==> src/rtl/uart_pkg.sv <==
// Shared types and defaults for the UART receive path.
package uart_pkg;

  typedef enum logic [2:0] {
    IDLE,
    START,
    DATA,
    PARITY,
    STOP,
    BREAK
  } uart_rx_state_t;

  localparam int UART_DEFAULT_CLKS_PER_BIT = 868;
  localparam int UART_DATA_W               = 8;

endpackage

==> src/rtl/uart_rx_if.sv <==
// Character output bus of uart_rx toward the hex loader.
// The parity error strobe exists only when UART_RX_PARITY_EN is defined.
interface uart_rx_if;

  logic [7:0] o_rx_data;
  logic       o_rx_stb;
  logic       o_frame_err;
`ifdef UART_RX_PARITY_EN
  logic       o_parity_err;

  modport master (output o_rx_data, o_rx_stb, o_frame_err, o_parity_err);
  modport slave  (input  o_rx_data, o_rx_stb, o_frame_err, o_parity_err);
`else
  modport master (output o_rx_data, o_rx_stb, o_frame_err);
  modport slave  (input  o_rx_data, o_rx_stb, o_frame_err);
`endif

endinterface

==> src/rtl/sync_2ff.sv <==
// Generic two-flop synchronizer for a single asynchronous input bit.
module sync_2ff #(
  parameter logic RST_VAL = 1'b1
) (
  input  logic i_clk,
  input  logic i_reset,
  input  logic i_d,
  output logic o_q
);

  logic meta;

  always_ff @(posedge i_clk or posedge i_reset) begin
    if (i_reset) begin
      meta <= RST_VAL;
      o_q  <= RST_VAL;
    end else begin
      meta <= i_d;
      o_q  <= meta;
    end
  end

endmodule

==> src/rtl/uart_rx.sv <==
// UART receiver, 8 data bits LSB first, one stop bit, mid-bit sampling.
// Define UART_RX_PARITY_EN to add an even parity bit and the parity error strobe.
module uart_rx
  import uart_pkg::*;
#(
  parameter int CLKS_PER_BIT = UART_DEFAULT_CLKS_PER_BIT
) (
  input  logic      i_clk,
  input  logic      i_reset,
  input  logic      i_rx,
  uart_rx_if.master rx_bus
);

  localparam int DATA_W = UART_DATA_W;
  localparam int CNT_W  = $clog2(CLKS_PER_BIT);
  localparam logic [CNT_W-1:0] HALF_LAST = CNT_W'(CLKS_PER_BIT / 2 - 1);
  localparam logic [CNT_W-1:0] FULL_LAST = CNT_W'(CLKS_PER_BIT - 1);

  if (CLKS_PER_BIT < 4) begin : g_bad_cfg
    $error("uart_rx: CLKS_PER_BIT must be at least 4");
  end

  logic                rx_s;
  uart_rx_state_t      state_q,  state_d;
  logic [CNT_W-1:0]    baud_cnt, baud_cnt_d;
  logic [2:0]          bit_idx,  bit_idx_d;
  logic [DATA_W-1:0]   shift_q,  shift_d;
  logic [DATA_W-1:0]   data_q,   data_d;
  logic                stb_q,    stb_d;
  logic                ferr_q,   ferr_d;
`ifdef UART_RX_PARITY_EN
  logic                par_q,    par_d;
  logic                perr_q,   perr_d;

  function automatic logic parity_ok(input logic [DATA_W-1:0] d, input logic p);
    return ~^{d, p};
  endfunction
`endif

  sync_2ff #(.RST_VAL(1'b1)) u_sync (
    .i_clk   (i_clk),
    .i_reset (i_reset),
    .i_d     (i_rx),
    .o_q     (rx_s)
  );

  always_comb begin
    state_d    = state_q;
    baud_cnt_d = baud_cnt;
    bit_idx_d  = bit_idx;
    shift_d    = shift_q;
    data_d     = data_q;
    stb_d      = 1'b0;
    ferr_d     = 1'b0;
`ifdef UART_RX_PARITY_EN
    par_d      = par_q;
    perr_d     = 1'b0;
`endif
    case (state_q)
      IDLE: begin
        if (!rx_s) begin
          baud_cnt_d = '0;
          state_d    = START;
        end
      end
      START: begin
        if (baud_cnt == HALF_LAST) begin
          // A start bit that is high again at its midpoint was only a glitch.
          if (rx_s) begin
            state_d = IDLE;
          end else begin
            baud_cnt_d = '0;
            bit_idx_d  = '0;
            state_d    = DATA;
          end
        end else begin
          baud_cnt_d = baud_cnt + CNT_W'(1);
        end
      end
      DATA: begin
        if (baud_cnt == FULL_LAST) begin
          baud_cnt_d = '0;
          shift_d    = {rx_s, shift_q[DATA_W-1:1]};
          bit_idx_d  = bit_idx + 3'd1;
          if (bit_idx == 3'd7) begin
`ifdef UART_RX_PARITY_EN
            state_d = PARITY;
`else
            state_d = STOP;
`endif
          end
        end else begin
          baud_cnt_d = baud_cnt + CNT_W'(1);
        end
      end
`ifdef UART_RX_PARITY_EN
      PARITY: begin
        if (baud_cnt == FULL_LAST) begin
          baud_cnt_d = '0;
          par_d      = rx_s;
          state_d    = STOP;
        end else begin
          baud_cnt_d = baud_cnt + CNT_W'(1);
        end
      end
`endif
      STOP: begin
        if (baud_cnt == FULL_LAST) begin
          baud_cnt_d = '0;
          if (!rx_s) begin
            ferr_d  = 1'b1;
            state_d = BREAK;
`ifdef UART_RX_PARITY_EN
          end else if (!parity_ok(shift_q, par_q)) begin
            perr_d  = 1'b1;
            state_d = IDLE;
`endif
          end else begin
            data_d  = shift_q;
            stb_d   = 1'b1;
            state_d = IDLE;
          end
        end else begin
          baud_cnt_d = baud_cnt + CNT_W'(1);
        end
      end
      BREAK: begin
        // A held-low line must report once, not be parsed as a stream of zero bytes.
        if (rx_s) begin
          state_d = IDLE;
        end
      end
      default: state_d = IDLE;
    endcase
  end

  always_ff @(posedge i_clk or posedge i_reset) begin
    if (i_reset) begin
      state_q  <= IDLE;
      baud_cnt <= '0;
      bit_idx  <= '0;
      data_q   <= '0;
      stb_q    <= 1'b0;
      ferr_q   <= 1'b0;
`ifdef UART_RX_PARITY_EN
      perr_q   <= 1'b0;
`endif
    end else begin
      state_q  <= state_d;
      baud_cnt <= baud_cnt_d;
      bit_idx  <= bit_idx_d;
      data_q   <= data_d;
      stb_q    <= stb_d;
      ferr_q   <= ferr_d;
`ifdef UART_RX_PARITY_EN
      perr_q   <= perr_d;
`endif
    end
  end

  always_ff @(posedge i_clk) begin
    shift_q <= shift_d;
`ifdef UART_RX_PARITY_EN
    par_q   <= par_d;
`endif
  end

  assign rx_bus.o_rx_data   = data_q;
  assign rx_bus.o_rx_stb    = stb_q;
  assign rx_bus.o_frame_err = ferr_q;
`ifdef UART_RX_PARITY_EN
  assign rx_bus.o_parity_err = perr_q;
`endif

endmodule

==> src/flat_wrapper.sv <==
// flat-port wrapper written by rule: the top's interface ports become plain ports
module uart_rx_flat import uart_pkg::*;
#(
  parameter int CLKS_PER_BIT = UART_DEFAULT_CLKS_PER_BIT
)
  (i_clk, i_reset, i_rx, rx_bus_o_rx_data, rx_bus_o_rx_stb, rx_bus_o_frame_err);
  uart_rx_if rx_bus_i ();
  input  logic i_clk;
  input  logic i_reset;
  input  logic i_rx;
  output wire logic [$bits(rx_bus_i.o_rx_data)-1:0] rx_bus_o_rx_data;
  output wire logic [$bits(rx_bus_i.o_rx_stb)-1:0] rx_bus_o_rx_stb;
  output wire logic [$bits(rx_bus_i.o_frame_err)-1:0] rx_bus_o_frame_err;
  assign rx_bus_o_rx_data = rx_bus_i.o_rx_data;
  assign rx_bus_o_rx_stb = rx_bus_i.o_rx_stb;
  assign rx_bus_o_frame_err = rx_bus_i.o_frame_err;
  uart_rx #(.CLKS_PER_BIT(CLKS_PER_BIT)) u_core (.i_clk(i_clk), .i_reset(i_reset), .i_rx(i_rx), .rx_bus(rx_bus_i));
endmodule
==> config.mk <==
export PLATFORM = asap7
export DESIGN_NAME = uart_rx_flat
export DESIGN_NICKNAME = d
export VERILOG_FILES = /design/src/rtl/uart_pkg.sv /design/src/rtl/uart_rx_if.sv /design/src/rtl/sync_2ff.sv /design/src/rtl/uart_rx.sv /design/src/flat_wrapper.sv
export SDC_FILE = /design/constraint.sdc
export NUM_CORES = 1
export LEC_CHECK = 0
export ABC_AREA = 1
export BUFFER_PORTS_ARGS = -buffer_cell BUFx4_ASAP7_75t_R
export CORE_ASPECT_RATIO = 2
export CORE_MARGIN = 1
export CORE_UTILIZATION = 23
export CORNER = TC
export CTS_CLUSTER_SIZE = 40
export DETAILED_ROUTE_END_ITERATION = 6
export MAX_ROUTING_LAYER = M5
export SKIP_LAST_GASP = 1
export SYNTH_ARGS = -nofsm -noshare
export SYNTH_HDL_FRONTEND = slang
export SYNTH_SLANG_ARGS = --single-unit
==> constraint.sdc <==
# times in ps, capacitances in fF
create_clock -name i_clk -period 490 [get_ports i_clk]
set_input_delay 147 -clock i_clk [delete_from_list [all_inputs] [get_ports i_clk]]
set_output_delay 147 -clock i_clk [all_outputs]
set_load 5 [all_outputs]
# Word level (Yosys, flattened, before mapping)
# Cells that the tools add are included.
[classes]
addsub = 2
n_eq_ne = 14
mux = 23
n_reduce_logical = 8
[op_table]
columns = ["operator", "n"]
rows = [
  ["$mux 10", 3],
  ["$mux 3", 10],
  ["$pmux 10 s3", 1],
  ["$pmux 3 s5", 1],
  ["$add 10x1->10 const B", 1],
  ["$eq 10x10->1 const B", 1],
  ["$eq 10x9->1 const B", 1],
  ["$eq 3x3->1 const B", 3],
  ["$ne 2x1->1 const B", 4],
  ["$mux 1", 6],
  ["$ne 2x2->1 const B", 3],
  ["$pmux 3 s2", 1],
  ["$reduce_and 6->1", 1],
  ["$reduce_and 4->1", 1],
  ["$add 3x1->3 const B", 1],
  ["$eq 3x1->1 const B", 1],
  ["$eq 3x2->1 const B", 1],
  ["$logic_not 3->1", 1],
  ["$reduce_and 3->1", 1],
  ["$reduce_bool 3->1", 1],
  ["$mux 2", 1],
  ["$reduce_and 2->1", 1],
  ["$reduce_bool 2->1", 1],
  ["$reduce_or 2->1", 1],
]
[word_totals]
ff_bits = 36
inputBits = 3
output_inout_bits = 10
wordCells = 56

# Longest topological paths before layout
# Gate-level depths: netlist of the first run.
[logic_depth]
ltp_word = 4
depth_mapped = 10
ltp_nobuf = 8

# Hierarchy
# From an unflattened synthesis of the first run, not the netlist that was laid out.
[unflattened]
cells_unflattened = 240
hier_area_um2 = 31.872
[modules_own_cells]
columns = ["mod", "n_inst", "cells_per_inst", "area_each_um2", "seq_area_each_um2"]
rows = [
  ["uart_rx", 1, 234, 30.851, 12.189],
  ["sync_2ff", 1, 6, 1.021, 0.758],
]

# Worst setup path after synthesis of the first run
# Ideal clock, no wire load.
[synth_timing]
kind = "register -> register"
start = "reg u_core.baud_cnt[8]"
end = "reg u_core.data_q[7] (netlist: u_core.rx_bus.o_rx_data[7])"
arrival_time_ps = 236.6
t_required_ps = 463.1
slack_ps = 226.5
path_stages_with_launch = 11
path_cell_list = "DFFASRHQNx1 INVx2 NAND2x1 NOR2x2 INVx3 NOR2x2 AND3x1 BUFx6f BUFx12f NAND2x2 OAI21x1"
[synth_between]
elab_chain_len = 2
[synth_rtl]
columns = ["element", "line", "rtl"]
rows = [
  ["start: declaration", "uart_rx.sv:25", "logic [CNT_W-1:0] baud_cnt, baud_cnt_d;"],
  ["start signal: assignment", "uart_rx.sv:150", "baud_cnt <= baud_cnt_d;"],
  ["$eq 10x10->1", "uart_rx.sv:108", "if (baud_cnt == FULL_LAST) begin"],
  ["$reduce_and 3->1 (no source line)", "-", ""],
  ["end signal: assignment", "uart_rx.sv:152", "data_q <= data_d;"],
  ["end: declaration", "uart_rx.sv:28", "logic [DATA_W-1:0] data_q, data_d;"],
]
# No other way between the ends.
# A chain may end at the register's enable or synchronous reset.

# Worst setup path in the final report of the first run
[layout_timing]
start = "reg u_core.baud_cnt[3]"
end = "reg u_core.data_q[4] (netlist: u_core.rx_bus.o_rx_data[4])"
# The elaborated chain is that of the path after synthesis.

==> key figures, run 1 <==
STA
  – # setup viols final: 0
  – Post-route clock period utilization: between 60% and 70%
  – Slew headroom: a little over two fifths
  – Clock skew: about 3.0 ps
  – Period minus WS final: between 300 and 400 ps
  – Max Fclk: ~3.1 GHz
  – Hold Fails Final Rpt: 0
  – Tightest Pin Transition: 180 ps
  – Max-slew violation count: 0
  – Unrepaired setup endpoints after global routing: no
  – Setup TNS Final: 0 ps
  – Fin Hold WS: 44.7 ps

Placed design
  – I/O Buffers: 12
  – GP Congestion: roughly 0.53
  – Detailed placement HPWL: 389 µm
  – Placed Area: around 38 µm²

Layout
  – Syn-to-layout area delta: 19.5%
  – Number of fill cells: about 700
  – ANT cells: 0
  – Layout Nets: around 290
  – Design area: just under 40 µm²
  – Share of layout cells above drive strength 1: between 10% and 20%

Power and ir drop
  – Power Dens Cells: 3670 nW/µm²
  – Combinational group share of total power: 3.1%
  – LEAKAGE: approximately 31 nW
  – Reg power frac: around 42%
  – Internal power: 0.108 mW
  – Switching share of power: 24.6%
  – Max VDD drop: roughly 1.6 mV
  – Clock power share: a little under three fifths
  – Sw Pwr: ~0.035 mW

Critical path
  – Critical Path Fanout Max: 17
  – CP Capture Type: flop
  – Cell Chain, Critical Path: NAND2x2 -> INVx4 -> NAND3x2 -> NOR2x2 -> AND3x1 -> NAND2x1 -> OAI21x1
  – R2R setup slack: about 170 ps
  – CP max stage delay: between 90 and 100 ps
  – CP required: roughly 530 ps
  – CP arrival: 358 ps
  – Critical path's top delay family: simple AND/OR/NAND/NOR gates
  – Startpoint Class: flop
  – Slowest cell on crit path: AND3x1
  – CP Class: flop to flop
  – WP buf/inv: 1

Yosys
  – Asr flop ratio synth: between 70% and 80%
  – Seq cells post-synth: 36
  – Unique masters post-synth: 31
  – Post-synth top area share: 32.4%
  – Post-synth top cells: 46 x INVx1, 37 x OAI21x1, 31 x NAND2x1, 28 x DFFASRHQNx1, 25 x NOR2x1
  – Cell with the most instances after synthesis: INVx1
  – Gate Count Post-Synth: roughly 250
  – Synth area leader: DFFASRHQNx1
  – Ys flop type: DFFASRHQNx1
  – Mapped Area: around 33 µm²
  – Ys Warns: 1
  – Synth area leaders: DFFASRHQNx1 32%, OAI21x1 13%, NAND2x1 8.3%
  – Average cell area after synthesis: ~0.13 µm²
  – Post-synthesis sequential area ratio: 39.6%

Clock tree
  – Cts hold-fix bufs: 0
  – Max clock buf depth: 2
  – Clock Sinks: 36
  – Root buf cell: BUFx4
  – CTS tree: done
  – Cts repair resizes: 0
  – Clock latency on the worst-skew pair: about 55 ps
  – Post-CTS setup buffer count: 0
  – H-tree Lvls: 2
  – Clock slew at reported path FFs: between 20 and 25 ps
  – Inserted Clock Buffers: 5

Die
  – Core area: roughly 140 µm²
  – Io pins: 13
  – Row count: between 60 and 70
  – Chip Width: about 10 µm
  – Initial Util: a little under a quarter
  – Die area: ~200 µm²
  – Die H: 18.9 µm

Route
  – Initial DRT Pass Iterations: 3
  – WL M3: ~250 µm
  – DRC violations left: 0
  – M4 WL: about 17 µm
  – Vias: 1930
  – Routed WL: 495 µm
  – DRT iter0 DRCs: 18
  – Post-DRT Antenna Nets: 0
  – M2 wire length: around 220 µm
  – Post-DR wirelength/cell: approximately 1.2 µm
  – DR vias/cell: about 4.7

GRT
  – First-pass GRT wire length: slightly below 900 µm
  – Grt ovf: 0
  – Largest net degree at the start of global routing: 18
  – All-layer global routing usage: 4.34%
  – Vias in the first global route: between 1500 and 2000

Flow run
  – Max-Cap Viols: 0

Hold path
  – Hold crit path type: flop to flop

Status
  – Status: complete, no violations
-- sequential cells by signal, indices dropped and copies added, names as in the netlist, 3 cells and up --
| signal | flops |
|---|---|
| u_core.baud_cnt | 10 |
| u_core.rx_bus.o_rx_data | 8 |
| u_core.bit_idx | 3 |
| u_core.shift_q | 8 |
| u_core.state_q | 3 |
-- cell families after synthesis --
kind of cell / count (synthesis) / synth area share [%]
AND/OR/NAND/NOR: 85 / 27.3
AO/OA/AOI/OAI: 59 / 19.9
buffers and inverters: 58 / 10.2
flip-flops: 36 / 39.6
XOR/XNOR: 5 / 2.45
adder cells (fa/ha/maj): 1 / 0.401
other: 1 / 0.134
-- final cells by class --
cell class | count | area, µm² | area share, %
Clock inverter | 1 | 0.0729 | 0.186
Tap cell | 124 | 3.62 | 9.25
Timing Repair Buffer | 13 | 1.37 | 3.50
Tie cell | 28 | 1.22 | 3.13
Multi-Input combinational cell | 150 | 16.4 | 41.9
Clock buffer | 7 | 1.15 | 2.95
Sequential cell | 36 | 12.9 | 33.1
Inverter | 51 | 2.35 | 6.00
-- power groups by stage --
| stage | clock, mW | combinational, mW | sequential (mW) |
|---|---|---|---|
| 2_1_floorplan | 0 | 0.00388 | 0.0613 |
| 3_3_place_gp | 0 | 0.00449 | 0.0617 |
| 3_5_place_dp | 0 | 0.00450 | 0.0617 |
| 4_1_cts | 0.0807 | 0.00450 | 0.0595 |
| 5_1_grt | 0.0838 | 0.00496 | 0.0595 |
| 6_report | 0.0794 | 0.00450 | 0.0595 |
-- worst reg2reg max path: stages (launching register included) --
cell and delay [ps]:
DFFASRHQNx1 86, NAND2x2 26, INVx4 16, NAND3x2 14, NOR2x2 18, AND3x1 98, NAND2x1 32, OAI21x1 13
-- path summary, 6_finish.rpt --
check                                    from                    endpoint  cells past startpoint
setup / recovery           u_core.baud_cnt[3]  u_core.rx_bus.o_rx_data[4]                      7
min in group asynchronous             i_reset  u_core.rx_bus.o_rx_data[0]                      2
hold / removal             u_core.u_sync.meta           u_core.u_sync.o_q                      1
setup reg to reg           u_core.baud_cnt[3]  u_core.rx_bus.o_rx_data[4]                      7
max in group asynchronous             i_reset           u_core.u_sync.o_q                      3
hold reg to reg            u_core.u_sync.meta           u_core.u_sync.o_q                      1
-- cells in the final DEF (no fill, tap or decap), drive strengths merged --
| master | count |
|---|---|
| BUF | 20 |
| AND3 | 5 |
| XOR2 | 4 |
| AND2 | 3 |
| TIEHI | 28 |
| DFFASRHQN | 28 |
| INV | 52 |
| OA21 | 1 |
| AO21 | 14 |
| OAI21 | 37 |
| NAND3 | 8 |
| AO32 | 1 |
| XNOR2 | 1 |
| NOR2 | 32 |
| MAJ | 1 |
| OAI22 | 1 |
| AOI21 | 5 |
| NOR3 | 1 |
| NAND2 | 36 |
| DFFHQN | 8 |
-- layer usage --
metal	vias up	track usage, %	part of all wire [%]
M5	0	0.512	1.0
M6	0	-	0
M4	9	0.860	3.4
M2	1076	8.15	45
M3	42	6.64	50
M7	-	-	0
M1	803	-	-
-- stage by stage --
| step | total power [mW] | worst slack [ps] | utilization, % | instances |
|---|---|---|---|---|
| after floorplan | 0.0652 | 227 | - | 272 |
| after global placement | 0.0662 | 173 | 27.0 | 402 |
| after detailed placement | 0.0662 | 169 | 27.0 | 402 |
| after CTS | 0.145 | 167 | 27.9 | 410 |
| after global routing | 0.148 | 152 | 27.9 | 410 |
| final | 0.143 | 169 | 27.9 | 410 |
No activity file was read; power rests on OpenSTA's default activity.
==> run 2, diff against run 1 <==
Settings changed: ABC_AREA 1 to 0.
Clock period 490 ps to 320 ps, I/O delays scaled along.
==> run 2 against run 1 <==
Net effect: global-route usage is 0.20 points higher; combinational power is 64% higher; highest routed layer unchanged; critical endpoint is now u_core.state_q[1]; worst hold slack worse by 0.91 ps.
==> key figures, run 2 <==
Status
  – Status: complete, no violations

STA
  – Setup TNS Final: 0 ps (unchanged)
  – Unrepaired setup endpoints after global routing: no
  – Max Fclk: 3.28 GHz (+5.3%)
  – Tightest Pin Transition: 100 ps (-80.0 ps)
  – Hold Fails Final Rpt: 0 (unchanged)
  – Period minus WS final: 305 ps (-16.2 ps)
  – # setup viols final: 0 (unchanged)
  – Max-slew violation count: 0 (unchanged)
  – Fin Hold WS: 43.8 ps (-0.909 ps)
  – Clock skew: 3.60 ps (+0.634 ps)
  – Slew headroom: 68.7% (+25 points)
  – Post-route clock period utilization: 95.3% (+30 points)

Layout
  – Syn-to-layout area delta: 26.2%
  – Share of layout cells above drive strength 1: 25.7% (+7.9 points)
  – Core Util, Final: 29.5% (+1.5 points)
  – Number of fill cells: 531 (-23%)
  – Layout Nets: 251 (-13%)
  – Design area: 34.8 µm² (-11%)
  – Most flops, register: u_core.baud_cnt
  – Commonest cells after routing, fill and taps aside: 28 x INVx1, 28 x DFFASRHQNx1, 28 x TIEHIx1
  – Max reg flops: 10 (unchanged)
  – Area taken by multi-input logic gates: 12.5 µm² (-24%)
  – Register area: 12.9 µm² (unchanged)
  – ANT cells: 0 (unchanged)

GRT
  – All-layer global routing usage: 4.54% (+0.20 points)
  – Vias in the first global route: 1647 (-14%)
  – Largest net degree at the start of global routing: 18 (unchanged)
  – First-pass GRT wire length: 771 µm (-11%)
  – Grt ovf: 0 (unchanged)

Route
  – Vias: 1829 (-5.2%)
  – Post-DR wirelength/cell: 1.26 µm (+4.5%)
  – WL M3: 221 µm (-11%)
  – DR vias/cell: 5.04 (+7.0%)
  – DRT iter0 DRCs: 47 (+29)
  – Post-DRT Antenna Nets: 0 (unchanged)
  – Initial DRT Pass Iterations: 3 (unchanged)
  – Routed WL: 458 µm (-7.5%)
  – M2 wire length: 195 µm (-13%)
  – M4 WL: 29 µm (+71%)
  – DRC violations left: 0 (unchanged)

Yosys
  – Average cell area after synthesis: 0.139 µm² (+4.2%)
  – Post-synth top area share: 38.5% (+6.1 points)
  – Mapped Area: 27.5 µm² (-16%)
  – Post-synth top cells: 28 x DFFASRHQNx1, 28 x INVx1, 17 x AND3x1, 16 x AO21x1, 16 x NAND2x1
  – Gate Count Post-Synth: 198 (-19%)
  – Post-synthesis sequential area ratio: 47.0% (+7.4 points)
  – Ys Warns: 1 (unchanged)
  – Unique masters post-synth: 30 (-3.2%)
  – Asr flop ratio synth: 77.8% (unchanged)
  – Ys flop type: DFFASRHQNx1
  – Seq cells post-synth: 36 (unchanged)
  – Synth area leader: DFFASRHQNx1
  – Synth area leaders: DFFASRHQNx1 39%, DFFHQNx1 8.5%, AND3x1 5.4%

Critical path
  – CP required: 360 ps (-167 ps)
  – Critical Path Fanout Max: 9 (-8)
  – CP Capture Type: flop
  – CP Class: flop to flop
  – Startpoint Class: flop
  – CP arrival: 345 ps (-13 ps)

Clock tree
  – Clock slew at reported path FFs: 22 ps (about the same)
  – Cts hold-fix bufs: 0 (unchanged)
  – Max clock buf depth: 2 (unchanged)
  – Root buf cell: BUFx4
  – Clock Sinks: 36 (unchanged)
  – Cts repair resizes: 0 (unchanged)
  – Inserted Clock Buffers: 5 (unchanged)
  – Clock latency on the worst-skew pair: 56 ps (about the same)
  – Post-CTS setup buffer count: 0 (unchanged)
  – CTS tree: done
  – H-tree Lvls: 2 (unchanged)

Flow run
  – Max-Cap Viols: 0 (unchanged)

Die
  – Io pins: 13 (unchanged)
  – Row count: 57 (-8.1%)
  – Die H: 17.5 µm (-7.4%)
  – Core area: 118 µm² (-16%)
  – Die area: 170 µm² (-14%)
  – Initial Util: 23.3% (about the same)
  – Chip Width: 9.74 µm (-6.7%)

Placed design
  – Detailed placement HPWL: 349 µm (-10%)
  – GP Congestion: 0.609 (+15%)
  – I/O Buffers: 12 (unchanged)
  – Placed Area: 33.5 µm² (-11%)

Power and ir drop
  – Power Dens Cells: 6280 nW/µm² (+71%)
  – LEAKAGE: 29.0 nW (-7.1%)
  – Max VDD drop: 3.14 mV (+92%)

Hold path
  – Hold crit path type: flop to flop
## run 2: cell types whose count changed in the layout (fill, tap and decap cells not counted), sizes merged, moves of 13 or more
cell / before / now
OAI21: 37 / 5
NOR2: 32 / 7
INV: 52 / 29
NAND2: 36 / 17
OA21: 1 / 14
## run 2: logic make-up (layout without fill, tap and decap cells)
| kind of cell | count (synthesis) | count (layout) | share of synthesized area [%] |
|---|---|---|---|
| simple gates | 69 | 69 | 23.4 |
| compound gates | 54 | 54 | 21.3 |
| buf+inv | 37 | 61 | 7.62 |
| flops | 36 | 36 | 47.0 |
| fa+ha+maj | 1 | 1 | 0.476 |
| other cells | 1 | 28 | 0.159 |
## run 2: path summary, 6_finish.rpt
check                                   start                    endpoint  slack [ps]  cells past startpoint
setup / recovery            u_core.state_q[2]           u_core.state_q[1]          15                      6
hold / removal             u_core.u_sync.meta           u_core.u_sync.o_q          44                      1
setup reg to reg            u_core.state_q[2]           u_core.state_q[1]          15                      6
hold reg to reg            u_core.u_sync.meta           u_core.u_sync.o_q          44                      1
max in group asynchronous             i_reset  u_core.rx_bus.o_rx_data[2]         183                      3
min in group asynchronous             i_reset           u_core.bit_idx[2]          66                      2
## run 2: through the flow
stage,power [mW],cells,setup WS [ps]
6_report,0.218,363,14.9
5_1_grt,0.226,363,5.73
4_1_cts,0.221,363,18.5
3_5_place_dp,0.101,355,13.9
3_3_place_gp,0.101,355,23.9
2_1_floorplan,0.0992,225,34.5
## run 2: cell type report
cell class                      instances  area share [%]
Sequential cell                        36            37.2
Multi-Input combinational cell        124            35.8
Tap cell                              114            9.56
Timing Repair Buffer                   25            6.80
Inverter                               28            3.52
Tie cell                               28            3.52
Clock buffer                            7            3.31
Clock inverter                          1           0.210
## run 2: metal layers
| metal | vias to the layer above | GRT usage [%] | part of all wire, % |
|---|---|---|---|
| M3 | 71 | 6.47 | 48 |
| M4 | 7 | 1.15 | 6.3 |
| M2 | 1016 | 8.12 | 43 |
| M6 | 0 | - | 0 |
| M1 | 735 | - | - |
| M7 | - | - | 0 |
| M5 | 0 | 1.36 | 2.4 |
## run 2: where the power goes
group	switching (mW)	leakage, nW	total [mW]	internal [mW]
logic	0.00572	21.4	0.00739	0.00165
registers	0.000147	5.91	0.0906	0.0904
clock network	0.0469	1.70	0.120	0.0735
total	0.0527	29.0	0.218	0.166
## run 2: critical path, cell delays in order (launching register included)
cell	delay [ps]
DFFASRHQNx1	94
NAND2x2	30
NOR2x2	19
OA31x2	40
AO21x1	50
OR2x2	41
AOI21x1	13
==> run 3, diff against run 2 <==
Clock period 320 ps to 270 ps, I/O delays scaled along.
==> run 3 against run 2 <==
Net effect: the run now ends with setup timing unresolved; register-to-register slack lost 24 ps; cell area is 9.2% higher; core utilization increased by 2.7 points; clock power barely moved; highest routed layer unchanged; final cell count increased by 9.6%; critical path type unchanged.
==> key figures, run 3 (synthesized netlist as in run 2, its figures left out) <==
Critical path
  – CP Class: flop to flop
  – Critical Path Fanout Max: 4 (-5)
  – WP depth: 5 (-1)
  – Critical path's top delay family: simple AND/OR/NAND/NOR gates
  – Cell Chain, Critical Path: OR4x1 -> OR3x1 -> AO222x2 -> OR2x2 -> AOI21x1
  – R2R cell count: 5 (-1)
  – CP required: 308 ps (-52 ps)
  – Startpoint Class: flop
  – CP max stage delay: 73 ps (-21 ps)
  – CP Capture Type: flop
  – Slowest cell on crit path: DFFASRHQNx1
  – WP buf/inv: 0 (unchanged)
  – CP arrival: 317 ps (-28 ps)

Route
  – Post-DR wirelength/cell: 1.23 µm (-2.8%)
  – WL M3: 260 µm (+18%)
  – Routed WL: 488 µm (+6.6%)
  – M2 wire length: 189 µm (-3.1%)
  – DRC violations left: 0 (unchanged)
  – M4 WL: 29 µm (unchanged)
  – Post-DRT Antenna Nets: 0 (unchanged)
  – DR vias/cell: 5.02 (-0.47%)
  – DRT iter0 DRCs: 45 (-4.3%)
  – Initial DRT Pass Iterations: 2 (-1)
  – Vias: 1996 (+9.1%)

Clock tree
  – Max clock buf depth: 2 (unchanged)
  – Inserted Clock Buffers: 5 (unchanged)
  – CTS tree: done
  – Root buf cell: BUFx4
  – Clock slew at reported path FFs: 24 ps (about the same)
  – H-tree Lvls: 2 (unchanged)
  – Clock Sinks: 36 (unchanged)
  – Clock latency on the worst-skew pair: 56 ps (about the same)

GRT
  – Grt ovf: 0 (unchanged)
  – First-pass GRT wire length: 811 µm (+5.2%)
  – Largest net degree at the start of global routing: 18 (unchanged)
  – All-layer global routing usage: 4.72% (+0.18 points)
  – Vias in the first global route: 1841 (+12%)

STA
  – Max-slew violation count: 0 (unchanged)
  – Slew headroom: 69.0% (+0.34 points)
  – Tightest Pin Transition: 99.1 ps (-1.09 ps)
  – Max Fclk: 3.58 GHz (+9.3%)
  – Setup TNS Final: -21.8 ps (-21.8 ps)
  – Final worst slack: -9.01 ps (-23.9 ps)
  – Period minus WS final: 279 ps (-26.1 ps)
  – Hold Fails Final Rpt: 0 (unchanged)
  – Unrepaired setup endpoints after global routing: yes
  – # setup viols final: 4 (+4)
  – Clock skew: 3.96 ps (+0.354 ps)
  – Post-route clock period utilization: 103% (+8.0 points)

Power and ir drop
  – LEAKAGE: 37.0 nW (+27%)
  – Max VDD drop: 3.16 mV (+0.41%)
  – Power Total: 0.238 mW (+9.0%)
  – Power Dens Cells: 6270 nW/µm² (-0.22%)

Die
  – Io pins: 13 (unchanged)
  – Row count: 57 (unchanged)
  – Die H: 17.5 µm (unchanged)
  – Chip Width: 9.74 µm (unchanged)
  – Initial Util: 23.3% (unchanged)
  – Core area: 118 µm² (unchanged)
  – Die area: 170 µm² (unchanged)

Layout
  – Layout Nets: 286 (+14%)
  – Most flops, register: u_core.baud_cnt
  – Register area: 12.9 µm² (unchanged)
  – Number of fill cells: 534 (+0.56%)
  – Commonest cells after routing, fill and taps aside: 44 x BUFx3, 28 x DFFASRHQNx1, 28 x TIEHIx1
  – Max reg flops: 10 (unchanged)
  – Most common cell after layout, fill and taps aside: BUFx3
  – Syn-to-layout area delta: 37.8%
  – Share of layout cells above drive strength 1: 36.6% (+11 points)
  – ANT cells: 0 (unchanged)
  – Area taken by multi-input logic gates: 12.6 µm² (+0.82%)
  – Design area: 38.0 µm² (+9.2%)

Placed design
  – Detailed placement HPWL: 378 µm (+8.3%)
  – GP Congestion: 0.515 (-15%)
  – I/O Buffers: 12 (unchanged)
  – Placed Area: 36.1 µm² (+7.5%)

Flow run
  – Max-Cap Viols: 0 (unchanged)

Status
  – Failing checks: setup timing
  – Status: complete, but fails checks

Hold path
  – Hold Crit Depth: 1 (unchanged)
  – Hold crit path type: input port to flop
[run 3: worst paths after layout]
| kind | from | end | slack, ps |
|---|---|---|---|
| max in group asynchronous | i_reset | u_core.bit_idx[0] | 141 |
| worst max-delay path | u_core.baud_cnt[0] | u_core.state_q[1] | -9 |
| worst min-delay path | i_rx | u_core.u_sync.meta | 31 |
| worst min register to register | u_core.u_sync.meta | u_core.u_sync.o_q | 46 |
| min in group asynchronous | i_reset | u_core.baud_cnt[9] | 51 |
| worst max register to register | u_core.baud_cnt[0] | u_core.state_q[1] | -9 |
[run 3: cell type report]
class / instances / share of cell area (%)
multi-input combinational: 124 / 33.1
sequential: 36 / 34.1
tap: 114 / 8.76
clock inverter: 1 / 0.269
tie: 28 / 3.23
clock buffer: 7 / 2.42
inverter: 28 / 3.26
timing repair buffer: 60 / 14.9
[run 3: per-stage QoR]
| step | std cells | worst slack, ps | util (%) | hold slack [ps] |
|---|---|---|---|---|
| 6_report | 398 | -9.01 | 32.2 | 30.6 |
| 5_1_grt | 398 | -13.5 | 32.2 | 29.6 |
| 4_1_cts | 391 | -7.40 | 31.6 | 30.8 |
| 3_5_place_dp | 381 | -21.1 | 30.6 | 48.2 |
| 3_3_place_gp | 381 | -12.1 | 30.6 | 48.9 |
| 2_1_floorplan | 225 | -11.4 | - | 46.6 |
[run 3: power by group]
group	total, mW	internal [mW]	switching [mW]
Clock	0.122	0.0667	0.0550
Sequential	0.107	0.107	0.000195
Combinational	0.00896	0.00196	0.00698
Total	0.238	0.176	0.0622
[run 3: what timing repair did]
item	4_1_cts	5_1_grt
hold endpoints to repair	0	0
pin swaps	3	8
setup buffers	2	7
hold buffers	0	0
setup endpoints to repair	12	24
gates cloned	0	0
gates resized for setup	2	2
[run 3: layer usage]
metal,track usage [%],vias up,share of wire [%]
M2,7.76,1103,39
M7,-,-,0
M1,-,805,-
M4,1.03,8,5.9
M5,1.17,0,1.8
M3,7.60,80,53
M6,-,0,0
